<file path="src/rtl/boreal_mem_pkg.sv">
// Shared types and defaults for the boreal memory arbiter slice.
package boreal_mem_pkg;

  localparam int DEF_ADDR_W = 10;
  localparam int DEF_DATA_W = 32;

  typedef enum logic [1:0] {
    ST_IDLE   = 2'd0,
    ST_ACCESS = 2'd1,
    ST_DONE   = 2'd2
  } arb_state_e;

  // Index width that stays legal for a single requester.
  function automatic int idx_width(input int n);
    return (n > 1) ? $clog2(n) : 1;
  endfunction

endpackage

</file>
<file path="src/rtl/boreal_rr_pick.sv">
// Combinational round-robin picker: searches upward from last_winner+1 with wrap.
module boreal_rr_pick
  import boreal_mem_pkg::*;
#(
  parameter int N_REQ = 3,
  parameter int IDX_W = idx_width(N_REQ)
) (
  input  logic [N_REQ-1:0] req,
  input  logic [IDX_W-1:0] last_winner,
  output logic [N_REQ-1:0] grant,
  output logic [IDX_W-1:0] grant_idx
);

  logic             found;
  logic [IDX_W-1:0] cand;

  always_comb begin
    grant     = '0;
    grant_idx = '0;
    found     = 1'b0;
    cand      = '0;
    for (int i = 1; i <= N_REQ; i++) begin
      cand = IDX_W'((int'(last_winner) + i) % N_REQ);
      if (!found && req[cand]) begin
        found       = 1'b1;
        grant[cand] = 1'b1;
        grant_idx   = cand;
      end
    end
  end

endmodule

</file>
<file path="src/rtl/boreal_mem_arbiter.sv">
// Round-robin arbiter sharing one single-port memory between N_REQ requesters,
// with a per-access timeout on mem_ready.
module boreal_mem_arbiter
  import boreal_mem_pkg::*;
#(
  parameter int N_REQ   = 3,
  parameter int ADDR_W  = DEF_ADDR_W,
  parameter int DATA_W  = DEF_DATA_W,
  parameter int TIMEOUT = 255
) (
  input  logic                     clk,
  input  logic                     rst_n,
  input  logic [N_REQ-1:0]         req,
  input  logic [N_REQ-1:0]         req_wr,
  input  logic [N_REQ*ADDR_W-1:0]  req_addr,
  input  logic [N_REQ*DATA_W-1:0]  req_wdata,
  output logic [N_REQ-1:0]         ack,
  output logic [N_REQ-1:0]         err,
  output logic [DATA_W-1:0]        rdata,
  output logic [N_REQ-1:0]         gnt,
  output logic                     busy,
  output logic                     mem_sel,
  output logic                     mem_wr,
  output logic [ADDR_W-1:0]        mem_addr,
  output logic [DATA_W-1:0]        mem_wdata,
  input  logic                     mem_ready,
  input  logic [DATA_W-1:0]        mem_rdata
);

  localparam int IDX_W = idx_width(N_REQ);
  localparam int CNT_W = ($clog2(TIMEOUT + 1) > 8) ? $clog2(TIMEOUT + 1) : 8;
  localparam logic [IDX_W-1:0] LAST_RESET = IDX_W'(N_REQ - 1);

  arb_state_e       state;
  logic [IDX_W-1:0] win_idx;
  logic [IDX_W-1:0] last_winner;
  logic [CNT_W-1:0] cnt;
  logic [N_REQ-1:0] pick_gnt;
  logic [IDX_W-1:0] pick_idx;

  boreal_rr_pick #(
    .N_REQ (N_REQ),
    .IDX_W (IDX_W)
  ) u_rr_pick (
    .req         (req),
    .last_winner (last_winner),
    .grant       (pick_gnt),
    .grant_idx   (pick_idx)
  );

  assign busy = (state != ST_IDLE);

  // Memory side follows the latched winner, so a dropped req cannot disturb the access.
  always_comb begin
    mem_sel   = 1'b0;
    mem_wr    = 1'b0;
    mem_addr  = '0;
    mem_wdata = '0;
    if (state == ST_ACCESS) begin
      mem_sel   = 1'b1;
      mem_wr    = req_wr[win_idx];
      mem_addr  = req_addr[int'(win_idx)*ADDR_W +: ADDR_W];
      mem_wdata = req_wdata[int'(win_idx)*DATA_W +: DATA_W];
    end
  end

  always_ff @(posedge clk) begin
    if (!rst_n) begin
      state       <= ST_IDLE;
      gnt         <= '0;
      ack         <= '0;
      err         <= '0;
      rdata       <= '0;
      cnt         <= '0;
      win_idx     <= '0;
      last_winner <= LAST_RESET;
    end else begin
      ack   <= '0;
      err   <= '0;
      rdata <= '0;
      case (state)
        ST_IDLE: begin
          if (|req) begin
            gnt     <= pick_gnt;
            win_idx <= pick_idx;
            cnt     <= '0;
            state   <= ST_ACCESS;
          end
        end
        ST_ACCESS: begin
          // A ready in the final counted cycle still completes the access.
          if (mem_ready) begin
            ack         <= gnt;
            rdata       <= mem_wr ? '0 : mem_rdata;
            last_winner <= win_idx;
            gnt         <= '0;
            state       <= ST_DONE;
          end else if (cnt == CNT_W'(TIMEOUT)) begin
            err         <= gnt;
            last_winner <= win_idx;
            gnt         <= '0;
            state       <= ST_DONE;
          end else begin
            cnt <= cnt + 1'b1;
          end
        end
        ST_DONE: state <= ST_IDLE;
        default: state <= ST_IDLE;
      endcase
    end
  end

endmodule

</file>
<file path="config.mk">
export PLATFORM = ihp-sg13g2
export DESIGN_NAME = boreal_mem_arbiter
export DESIGN_NICKNAME = d
export VERILOG_FILES = /design/src/rtl/boreal_mem_pkg.sv /design/src/rtl/boreal_rr_pick.sv /design/src/rtl/boreal_mem_arbiter.sv
export SDC_FILE = /design/constraint.sdc
export NUM_CORES = 1
export LEC_CHECK = 0
export BUFFER_PORTS_ARGS = -buffer_cell sg13g2_buf_2
export CAP_MARGIN = 15
export CORE_ASPECT_RATIO = 1.5
export CORE_MARGIN = 20
export CORE_UTILIZATION = 35
export DETAILED_ROUTE_END_ITERATION = 10
export PLACE_DENSITY_LB_ADDON = 0.15
export SLEW_MARGIN = 20
export SYNTH_ARGS = -nofsm -noshare
export SYNTH_HDL_FRONTEND = slang
export SYNTH_HIERARCHICAL = 1
export SYNTH_SLANG_ARGS = --single-unit
</file>
<file path="constraint.sdc">
create_clock -name clk -period 1.01 [get_ports clk]
set_input_delay 0 -clock clk [delete_from_list [all_inputs] [get_ports clk]]
set_output_delay 0 -clock clk [all_outputs]
set_load 0.1 [all_outputs]
</file>
==> results of run 1 <==
metal layers:
layer   up-vias  part of all wire, %  GRT usage (%)
Metal1     2011                    -              -
Metal2     1696                   54          25.18
Metal3       84                   44          14.97
Metal4        0                  2.6        0.08033
Metal5        -                    0              0
area by class of cell:
| cell class | count | share of cell area [%] |
|---|---|---|
| inverter | 12 | 0.5664 |
| clock inverter | 1 | 0.04592 |
| clock buffer | 9 | 1.791 |
| sequential | 55 | 22.76 |
| tie | 55 | 3.368 |
| timing repair buffer | 361 | 46.81 |
| multi-input combinational | 252 | 24.66 |
cell usage after synthesis (all sizes together):
cell / number
a21o: 2
a21oi: 6
a221oi: 2
a22oi: 45
and2: 46
and4: 2
buf: 29
dfrbpq: 55
inv: 12
mux2: 46
nand2: 6
nand2b: 1
nand3: 8
nand3b: 2
nand4: 3
nor2: 51
nor2b: 4
nor3: 8
nor4: 3
o21ai: 14
or2: 3
tiehi: 1
cells by family after synthesis:
kind of cell	synth area share (%)
compound gates	12.31
buf+inv	7.621
other cells	0.1234
mux	14.19
simple gates	19.93
flops	45.82
power breakdown:
part           internal (mW)  total, mW  switching [mW]
clock                  0.658       1.14           0.486
combinational           1.11       2.25            1.14
sequential              3.00       3.02          0.0162
total                   4.77       6.41            1.64
worst register-to-register path: cells and delay by family (launching register included):
| kind | cells | stage delay [ns] |
|---|---|---|
| flops | 1 | 0.21 |
| compound gates | 1 | 0.09 |
| buf+inv | 2 | 0.19 |
| mux | 1 | 0.16 |
| simple gates | 2 | 0.30 |
stage by stage:
stage	instances	utilization [%]	hold slack [ns]	TNS (ns)	instance area, µm²
floorplan	403	-	0.08654	-3.156	6398
global placement	690	64.35	0.1507	-0.8927	10530
detailed placement	690	64.35	0.1514	-2.549	10530
CTS	739	70.99	0.03163	-5.085	11620
global route	745	72.43	0.03002	-9.504	11850
finish	745	72.43	0.03791	-4.418	11850
registers in the layout (all words and copies together) (netlist names):
signal / count
win_idx: 2
rdata: 32
state: 2
gnt: 3
ack: 3
cnt: 8
last_winner: 2
err: 3
what timing repair did:
| action | 4_1_cts | 5_1_grt |
|---|---|---|
| setup buffers | 7 | 6 |
| gates cloned | 0 | 0 |
| resized for setup | 40 | 31 |
| pin swaps | 72 | 30 |
| hold buffers | 32 | 0 |
| endpoints found under the setup margin | 70 | 87 |
| endpoints found under the hold margin | 32 | 0 |
worst paths after layout:
| path | to | cells past startpoint | startpoint | slack [ns] |
|---|---|---|---|---|
| worst max register to register | rdata[23]$_SDFF_PP0_ | 6 | win_idx[0]$_SDFFE_PN0P_ | -0.07 |
| worst min register to register | cnt[7]$_SDFFE_PN0P_ | 2 | cnt[7]$_SDFFE_PN0P_ | 0.28 |
| worst min-delay path | gnt[0]$_SDFFE_PN0P_ | 3 | rst_n | 0.04 |
| worst max-delay path | mem_wdata[2] | 7 | win_idx[0]$_SDFFE_PN0P_ | -0.1 |
==> impl_metrics.py, run 1 <==
metrics = {
    "routing": {
        "route.metal3.wl_um": 9194,
        "routed-wl-metal4_um": 544,
        "ant_nets": 0,
        "wire_per_inst_um": 28.28,
        "drc": 0,
        "vias": 3791,
        "viasPerCell": 5.089,
        "metal2Wirelength_um": 11330,
        "first_iter_violations": 186,
        "wl_um": 21070,
        "drt_pass1_iterations": 4,
    },
    "cells_and_area": {
        "seq_area_mm2": 0.002698,
        "antenna_cells": 0,
        "mostFrequentLayoutCell": "buf_2",
        "fin_nets": 913,
        "areaGrowthSynthToFinish_pct": 101.5,
        "fillers": 686,
        "drive_gt1_share_pct": 48.59,
        "multiInputGateArea_mm2": 0.002923,
        "final_cell_mix": "buf_2 (223), tiehi (55), dfrbpq_1 (53)",
    },
    "hold_path": {
        "hold_path.class": "input pin to register",
    },
    "timing": {
        "final_max_slew_viol_count": 0,
        "finalSetupViolations": 72,
        "maxSlewHeadroom_pct": 90.48,
        "finalCritPeriodShare_pct": 109.6,
        "period_needed_ns": 1.107,
        "skew_ns": 0.002220,
        "tightest_slew_ns": 0.2388,
        "setup_slack_ns": -0.09670,
        "rsz0062_at_grt": "true",
        "drv_fanout": 0,
        "final_hold_viol_count": 0,
        "fmax_mhz": 903.6,
    },
    "critical_path": {
        "crit_family": "buffers and inverters",
        "slowest_stage": "dfrbpq_2",
        "cp_cell_sequence": "buf_8 > buf_16 > buf_2 > mux2_1 > a22oi_1 > nor2_2 > buf_16",
        "cpMostUsedCell": "buf_16",
        "worstSetupStartpointType": "register",
        "cpPeakStageDelay_ns": 0.21,
        "worstSetupPathType": "register to output port",
        "critPathBufInv": 4,
        "crit_fanout": 7,
        "cp.required_ns": 1.01,
        "endpoint_kind": "output port",
        "cp_data_arrival_time_ns": 1.11,
    },
    "power_and_ir_drop": {
        "ir_drop_v": 0.01650,
        "power_density_mw_per_mm2": 541.1,
        "p_leak_nw": 439.2,
        "total_power_mw": 6.414,
    },
    "die": {
        "die_area_mm2": 0.02899,
        "fp.coreArea_mm2": 0.01637,
        "taps": 0,
        "initial_core_util_pct": 35.94,
        "die_w_um": 145.9,
        "ios": 253,
        "rows": 41,
        "die_h_um": 198.8,
    },
    "clock_tree": {
        "cts_num_sinks": 55,
        "cts_tree": "built",
        "cts-htree-levels": 3,
        "cts-root-buf": "buf_8",
        "cts.clk_slew.worst_paths_ns": 0.03,
        "clk_latency_ns": 0.18,
        "numCtsBuffers": 9,
        "cts_buffer_depth": 2,
    },
    "yosys": {
        "ys_top_cells_by_area": "dfrbpq_1 (46%), mux2_1 (14%), a22oi_1 (8.3%)",
        "ys_seq_elements": 55,
        "synthDominantCellAreaShare_pct": 45.82,
        "syn_inst": 349,
        "synth_seq_area_share_pct": 45.82,
        "avgSynthCellArea_um2": 16.85,
        "synth.distinct_cells": 27,
        "netlist_area_mm2": 0.005882,
        "yosysWarnings": 4,
        "yosys.area.top_type": "dfrbpq_1",
    },
    "placement": {
        "dpl_worst_slack_ns": -0.08481,
        "port_buffers": 252,
        "gp_congestion": 0.6822,
        "place_hpwl_um": 17400,
    },
    "global_route": {
        "antenna_found_initial": 0,
        "grt_max_degree": 9,
        "overflow": 0,
        "grt_pass1_vias": 3936,
        "track_usage_pct": 9.726,
        "grt_pass1_wl_um": 30350,
    },
    "job": {
        "drv_cap": 0,
    },
    "status": {
        "violations": "negative setup slack",
        "status": "finished, violations left",
    },
}
Power figures use the tool's default switching activity.
==> run 2: changes to the inputs <==
Settings changed: SKIP_LAST_GASP set to 1, SLEW_MARGIN 20 to unset.
==> run 2 against run 1 <==
  * Register-to-register slack is essentially flat
  * Sequential share of layout area is essentially flat
  * Clock skew is essentially flat
  * Non-clock buffer count is the same
  * Routed wire length shrank 0.93%
  * Largest power group unchanged
  * Die area is the same
  * Global-route usage shrank 0.086 points
  * Final area is essentially flat
  * First-iteration DRC count shrank 9.1%
  * The flow still finishes with violations (negative setup slack)
  * Largest cell class unchanged
  * Cell count is the same
  * Sequential power is essentially flat
  * Via count shrank 0.29%
==> impl_metrics.py, run 2 (synthesis gave the netlist of run 1 again) <==
metrics = {
    "hold_path": {
        "worstHoldPathCells": 3,
        "hp-start": "rst_n",
        "hold_path.class": "input pin to register",
        "min_to": "gnt[0]$_SDFFE_PN0P_",
    },
    "routing": {
        "viasPerCell": 5.074,
        "ant_nets": 0,
        "vias": 3780,
        "first_iter_violations": 169,
        "wl_um": 20870,
        "wire_per_inst_um": 28.02,
        "drt_pass1_iterations": 4,
        "drc": 0,
    },
    "placement": {
        "place_area_mm2": 0.01053,
        "port_buffers": 252,
        "gp_congestion": 0.6822,
        "place_hpwl_um": 17400,
    },
    "clock_tree": {
        "numCtsBuffers": 9,
        "cts_num_sinks": 55,
        "clk_latency_ns": 0.18,
        "cts-htree-levels": 3,
        "cts_buffer_depth": 2,
        "cts-root-buf": "buf_8",
        "cts.clk_slew.worst_paths_ns": 0.03,
        "cts_tree": "built",
    },
    "power_and_ir_drop": {
        "power_switching_mw": 1.636,
        "pwr-share-clk_pct": 17.8,
        "power_frac_comb_pct": 35.1,
        "power_density_mw_per_mm2": 540.7,
        "p_seq_share_pct": 47.1,
        "p_sw_share_pct": 25.54,
        "p_int_mw": 4.770,
        "ir_drop_v": 0.008185,
        "p_leak_nw": 441.4,
    },
    "die": {
        "fp.coreArea_mm2": 0.01637,
        "taps": 0,
        "die_w_um": 145.9,
        "rows": 41,
        "initial_core_util_pct": 35.94,
        "ios": 253,
        "die_h_um": 198.8,
        "die_area_mm2": 0.02899,
    },
    "timing": {
        "rsz0062_at_grt": "true",
        "final_hold_viol_count": 0,
        "period_needed_ns": 1.105,
        "setup_slack_ns": -0.09490,
        "finalSetupViolations": 72,
        "maxSlewHeadroom_pct": 90.53,
        "tightest_slew_ns": 0.2374,
        "fmax_mhz": 905.1,
        "hold_slack_ns": 0.03938,
        "final_max_slew_viol_count": 0,
        "skew_ns": 0.001919,
        "drv_fanout": 0,
        "finalCritPeriodShare_pct": 109.4,
    },
    "critical_path": {
        "endpoint_kind": "output port",
        "cp.required_ns": 1.01,
        "cp_data_arrival_time_ns": 1.10,
        "worstSetupStartpointType": "register",
        "slowest_stage": "dfrbpq_2",
        "worstRegToRegCells": 6,
        "cpPeakStageDelay_ns": 0.21,
        "worstSetupPathType": "register to output port",
        "cpMostUsedCell": "buf_8",
        "crit_fanout": 7,
        "cp_cell_sequence": "buf_8 > buf_2 > buf_8 > mux2_1 > a22oi_1 > nor2_2 > buf_16",
        "r2r_end": "rdata[10]$_SDFF_PP0_",
        "worst-r2r-setup-slack_ns": -0.08,
        "r2r-start": "win_idx[0]$_SDFFE_PN0P_",
    },
    "cells_and_area": {
        "areaGrowthSynthToFinish_pct": 101.4,
        "drive_gt1_share_pct": 48.59,
        "fin_area_mm2": 0.01185,
        "reg.largest.list": "rdata (32), cnt (8)",
        "largest_register_ffs": 32,
        "antenna_cells": 0,
        "final_cell_mix": "buf_2 (224), tiehi (55), dfrbpq_1 (53)",
        "fin_nets": 913,
        "regMostFlops": "rdata",
        "mostFrequentLayoutCell": "buf_2",
    },
    "global_route": {
        "antenna_found_initial": 0,
        "track_usage_pct": 9.640,
        "grt_pass1_wl_um": 30120,
        "grt_max_degree": 9,
        "overflow": 0,
        "grt_pass1_vias": 3925,
    },
    "job": {
        "drv_cap": 0,
    },
    "status": {
        "violations": "negative setup slack",
        "status": "finished, violations left",
    },
}
[run 2: critical path, delay by kind of cell (launching register included)]
family          cells  cell delay (ns)
compound gates      1             0.11
buf+inv             4             0.35
flops               1             0.21
mux                 1             0.17
simple gates        1             0.08
[run 2: power by group through the flow]
stage | Clock (mW) | Sequential [mW] | Combinational [mW]
finish | 1.14 | 3.02 | 2.25
global route | 1.24 | 3.02 | 2.34
CTS | 1.17 | 3.02 | 2.21
detailed placement | 0 | 3.04 | 2.07
global placement | 0 | 3.04 | 2.05
floorplan | 0 | 3.14 | 0.966
[run 2: cell type report]
cell class	count	area (µm²)
sequential	55	2698
timing repair buffer	361	5543
tie	55	399.2
multi-input combinational	252	2923
fill	679	4518
clock buffer	9	212.3
inverter	12	67.13
clock inverter	1	5.443
[run 2: per-stage QoR]
stage               total power, mW  util, %  TNS [ns]  std cells  setup slack, ns
finish                        6.406    72.39    -4.411        745         -0.09490
detailed placement            5.114    64.35    -2.549        690         -0.08481
global placement              5.093    64.35   -0.8927        690         -0.04149
CTS                           6.397    70.89    -5.204        739          -0.1093
global route                  6.601    72.39    -9.541        745          -0.1676
floorplan                     4.104        -    -3.156        403          -0.2612
[run 2: timing repair]
action,CTS,global route
cloned,0,0
pin swaps,61,44
hold buffers,32,0
gates resized for setup,38,32
setup buffers,7,6
endpoints found under the hold margin,32,0
endpoints found under the setup margin,70,87
[run 2: worst max path at each step]
| stage | startpoint | to | depth (start not counted) |
|---|---|---|---|
| CTS | win_idx[0]$_SDFFE_PN0P_ | mem_wdata[24] | 7 |
| floorplan | win_idx[0]$_SDFFE_PN0P_ | mem_wdata[13] | 6 |
| finish | win_idx[0]$_SDFFE_PN0P_ | mem_wdata[21] | 7 |
| global placement | win_idx[0]$_SDFFE_PN0P_ | rdata[3]$_SDFF_PP0_ | 5 |
| detailed placement | win_idx[0]$_SDFFE_PN0P_ | rdata[4]$_SDFF_PP0_ | 5 |
| global route | win_idx[0]$_SDFFE_PN0P_ | mem_wdata[29] | 7 |
[run 2: routing by layer]
layer   track usage (%)  wire, µm  share of wire, %
Metal2            24.76     11100                53
Metal3            14.98      9222                44
Metal4          0.08033       548               2.6
Metal5                0         0                 0
==> run 3: changes to the inputs <==
Settings changed: SETUP_SLACK_MARGIN set to 0.2.
Clock period 1.01 ns to 1.2 ns, I/O delays scaled along.
==> run 3 against run 2 <==
  * The flow now finishes without violations
  * Via count increased by 2.7%
  * Routed wire length increased by 9.6%
  * Clock skew increased by 0.00068 ns
  * Largest power group unchanged
  * Critical endpoint is now mem_wdata[3]
  * Count of clock-buffer cells in the layout unchanged
  * Register-to-register slack improved by 0.19 ns
  * Highest routed layer unchanged
  * Die area unchanged
==> impl_metrics.py, run 3 (synthesis gave the netlist of run 1 again) <==
metrics = {
    "power_and_ir_drop": {
        "ir_drop_v": 0.009405,
        "p_leak_nw": 434.2,
        "total_power_mw": 5.445,
        "pwr-share-clk_pct": 17.7,
        "power_switching_mw": 1.407,
        "power_frac_comb_pct": 35.5,
        "p_int_mw": 4.038,
        "p_sw_share_pct": 25.85,
        "power_density_mw_per_mm2": 460.7,
        "p_seq_share_pct": 46.7,
    },
    "clock_tree": {
        "numCtsBuffers": 9,
        "cts_tree": "built",
        "clk_latency_ns": 0.17,
        "cts-htree-levels": 3,
        "cts_num_sinks": 55,
        "cts.clk_slew.worst_paths_ns": 0.03,
        "cts-root-buf": "buf_8",
        "cts_buffer_depth": 2,
    },
    "critical_path": {
        "crit_fanout": 8,
        "worst-r2r-setup-slack_ns": 0.11,
        "worstSetupPathType": "register to output port",
        "r2r-start": "win_idx[0]$_SDFFE_PN0P_",
        "cp.required_ns": 1.20,
        "worstSetupStartpointType": "register",
        "cp_cell_sequence": "buf_8 > buf_16 > buf_16 > mux2_1 > a22oi_1 > nor2_2 > buf_16",
        "cp_data_arrival_time_ns": 1.10,
        "r2r_end": "rdata[1]$_SDFF_PP0_",
        "worstRegToRegCells": 7,
        "slowest_stage": "dfrbpq_2",
        "endpoint_kind": "output port",
        "cpPeakStageDelay_ns": 0.22,
        "cpMostUsedCell": "buf_16",
    },
    "hold_path": {
        "min_to": "state[0]$_SDFFE_PN0P_",
        "worstHoldPathCells": 2,
        "hp-start": "rst_n",
        "hold_path.class": "input pin to register",
    },
    "timing": {
        "skew_ns": 0.002600,
        "tns_ns": 0,
        "setup_slack_ns": 0.09922,
        "final_hold_viol_count": 0,
        "rsz0062_at_grt": "true",
        "drv_fanout": 0,
        "finalCritPeriodShare_pct": 91.73,
        "period_needed_ns": 1.101,
        "maxSlewHeadroom_pct": 90.77,
        "fmax_mhz": 908.4,
        "finalSetupViolations": 0,
        "final_max_slew_viol_count": 0,
        "tightest_slew_ns": 0.2314,
    },
    "routing": {
        "vias": 3881,
        "ant_nets": 0,
        "routed-wl-metal4_um": 1020,
        "drc": 0,
        "viasPerCell": 5.309,
        "wire_per_inst_um": 31.30,
        "metal2Wirelength_um": 13120,
        "route.metal3.wl_um": 8740,
        "drt_pass1_iterations": 4,
        "wl_um": 22880,
        "top_layer": "Metal4",
        "first_iter_violations": 256,
    },
    "global_route": {
        "overflow": 0,
        "track_usage_pct": 10.64,
        "antenna_found_initial": 0,
        "grt_max_degree": 9,
        "grt_pass1_vias": 3888,
        "grt_pass1_wl_um": 32830,
    },
    "die": {
        "die_w_um": 145.9,
        "initial_core_util_pct": 35.94,
        "fp.coreArea_mm2": 0.01637,
        "die_area_mm2": 0.02899,
        "taps": 0,
        "rows": 41,
        "die_h_um": 198.8,
        "ios": 253,
    },
    "cells_and_area": {
        "mostFrequentLayoutCell": "buf_2",
        "fin_nets": 899,
        "areaGrowthSynthToFinish_pct": 101.0,
        "regMostFlops": "rdata",
        "final_cell_mix": "buf_2 (220), tiehi (55), buf_16 (51)",
        "antenna_cells": 0,
        "fillers": 719,
        "drive_gt1_share_pct": 50.48,
        "fin_cells": 731,
        "reg.largest.list": "rdata (32), cnt (8)",
        "largest_register_ffs": 32,
        "seq_area_mm2": 0.002707,
        "fin_area_mm2": 0.01182,
        "multiInputGateArea_mm2": 0.002965,
    },
    "placement": {
        "port_buffers": 252,
        "dpl_worst_slack_ns": 0.04843,
        "gp_congestion": 0.7051,
        "place_hpwl_um": 18970,
        "place_area_mm2": 0.01027,
        "place_inst": 670,
    },
    "job": {
        "drv_cap": 0,
    },
    "status": {
        "status": "completed",
    },
}
## run 3: cell count changes in the layout (fill, tap and decap cells not counted), sizes merged
cell,previous run,this run
buf,338,324
## run 3: worst max path at each step
stage                                to  slack, ns  cells after the start               startpoint
finish                     mem_wdata[3]        0.1                      7  win_idx[0]$_SDFFE_PN0P_
global route               mem_wdata[9]       0.04                      7  win_idx[0]$_SDFFE_PN0P_
CTS                        mem_wdata[9]       0.09                      7  win_idx[0]$_SDFFE_PN0P_
detailed placement         mem_wdata[9]       0.05                      7  win_idx[0]$_SDFFE_PN0P_
global placement           mem_wdata[9]       0.11                      7  win_idx[0]$_SDFFE_PN0P_
floorplan           cnt[2]$_SDFFE_PN0P_       0.10                      5    state[1]$_SDFFE_PN0P_
## run 3: per-stage QoR
stage / hold slack (ns) / util [%]
2_1_floorplan: 0.08654 / -
3_3_place_gp: 0.1509 / 62.73
3_5_place_dp: 0.1509 / 62.73
4_1_cts: 0.02585 / 70.75
5_1_grt: 0.03119 / 72.23
6_report: 0.03101 / 72.23
## run 3: layout make-up
type	count	share of cell area, %
Clock buffer	9	1.796
Clock inverter	1	0.04605
Inverter	12	0.5679
Multi-Input combinational cell	252	25.08
Sequential cell	55	22.90
Tie cell	55	3.377
Timing Repair Buffer	347	46.23
## run 3: routing by layer
layer / global-route usage (%) / up-vias
Metal3: 13.99 / 129
Metal1: - / 1980
Metal2: 29.74 / 1772
Metal5: 0 / -
Metal4: 1.060 / 0
## run 3: what timing repair did
item / in CTS / in global routing
cloned: 0 / 0
setup buffers: 15 / 4
hold endpoints to repair: 32 / 0
hold buffers: 32 / 0
pin swaps: 66 / 57
gates resized for setup: 71 / 29
setup endpoints to repair: 82 / 92
## run 3: critical path, delay by kind of cell (launching register included)
kind / cells / cell delay (ns)
AND/OR/NAND/NOR: 1 / 0.09
multiplexers: 1 / 0.15
flip-flops: 1 / 0.22
AO/OA/AOI/OAI: 1 / 0.11
buffers and inverters: 4 / 0.35
## run 3: power by group through the flow
stage,clock (mW),combinational (mW),sequential (mW)
floorplan,0,0.823,2.64
CTS,0.985,1.89,2.54
detailed placement,0,1.72,2.56
finish,0.966,1.93,2.55
global placement,0,1.70,2.56
global route,1.05,2.01,2.55
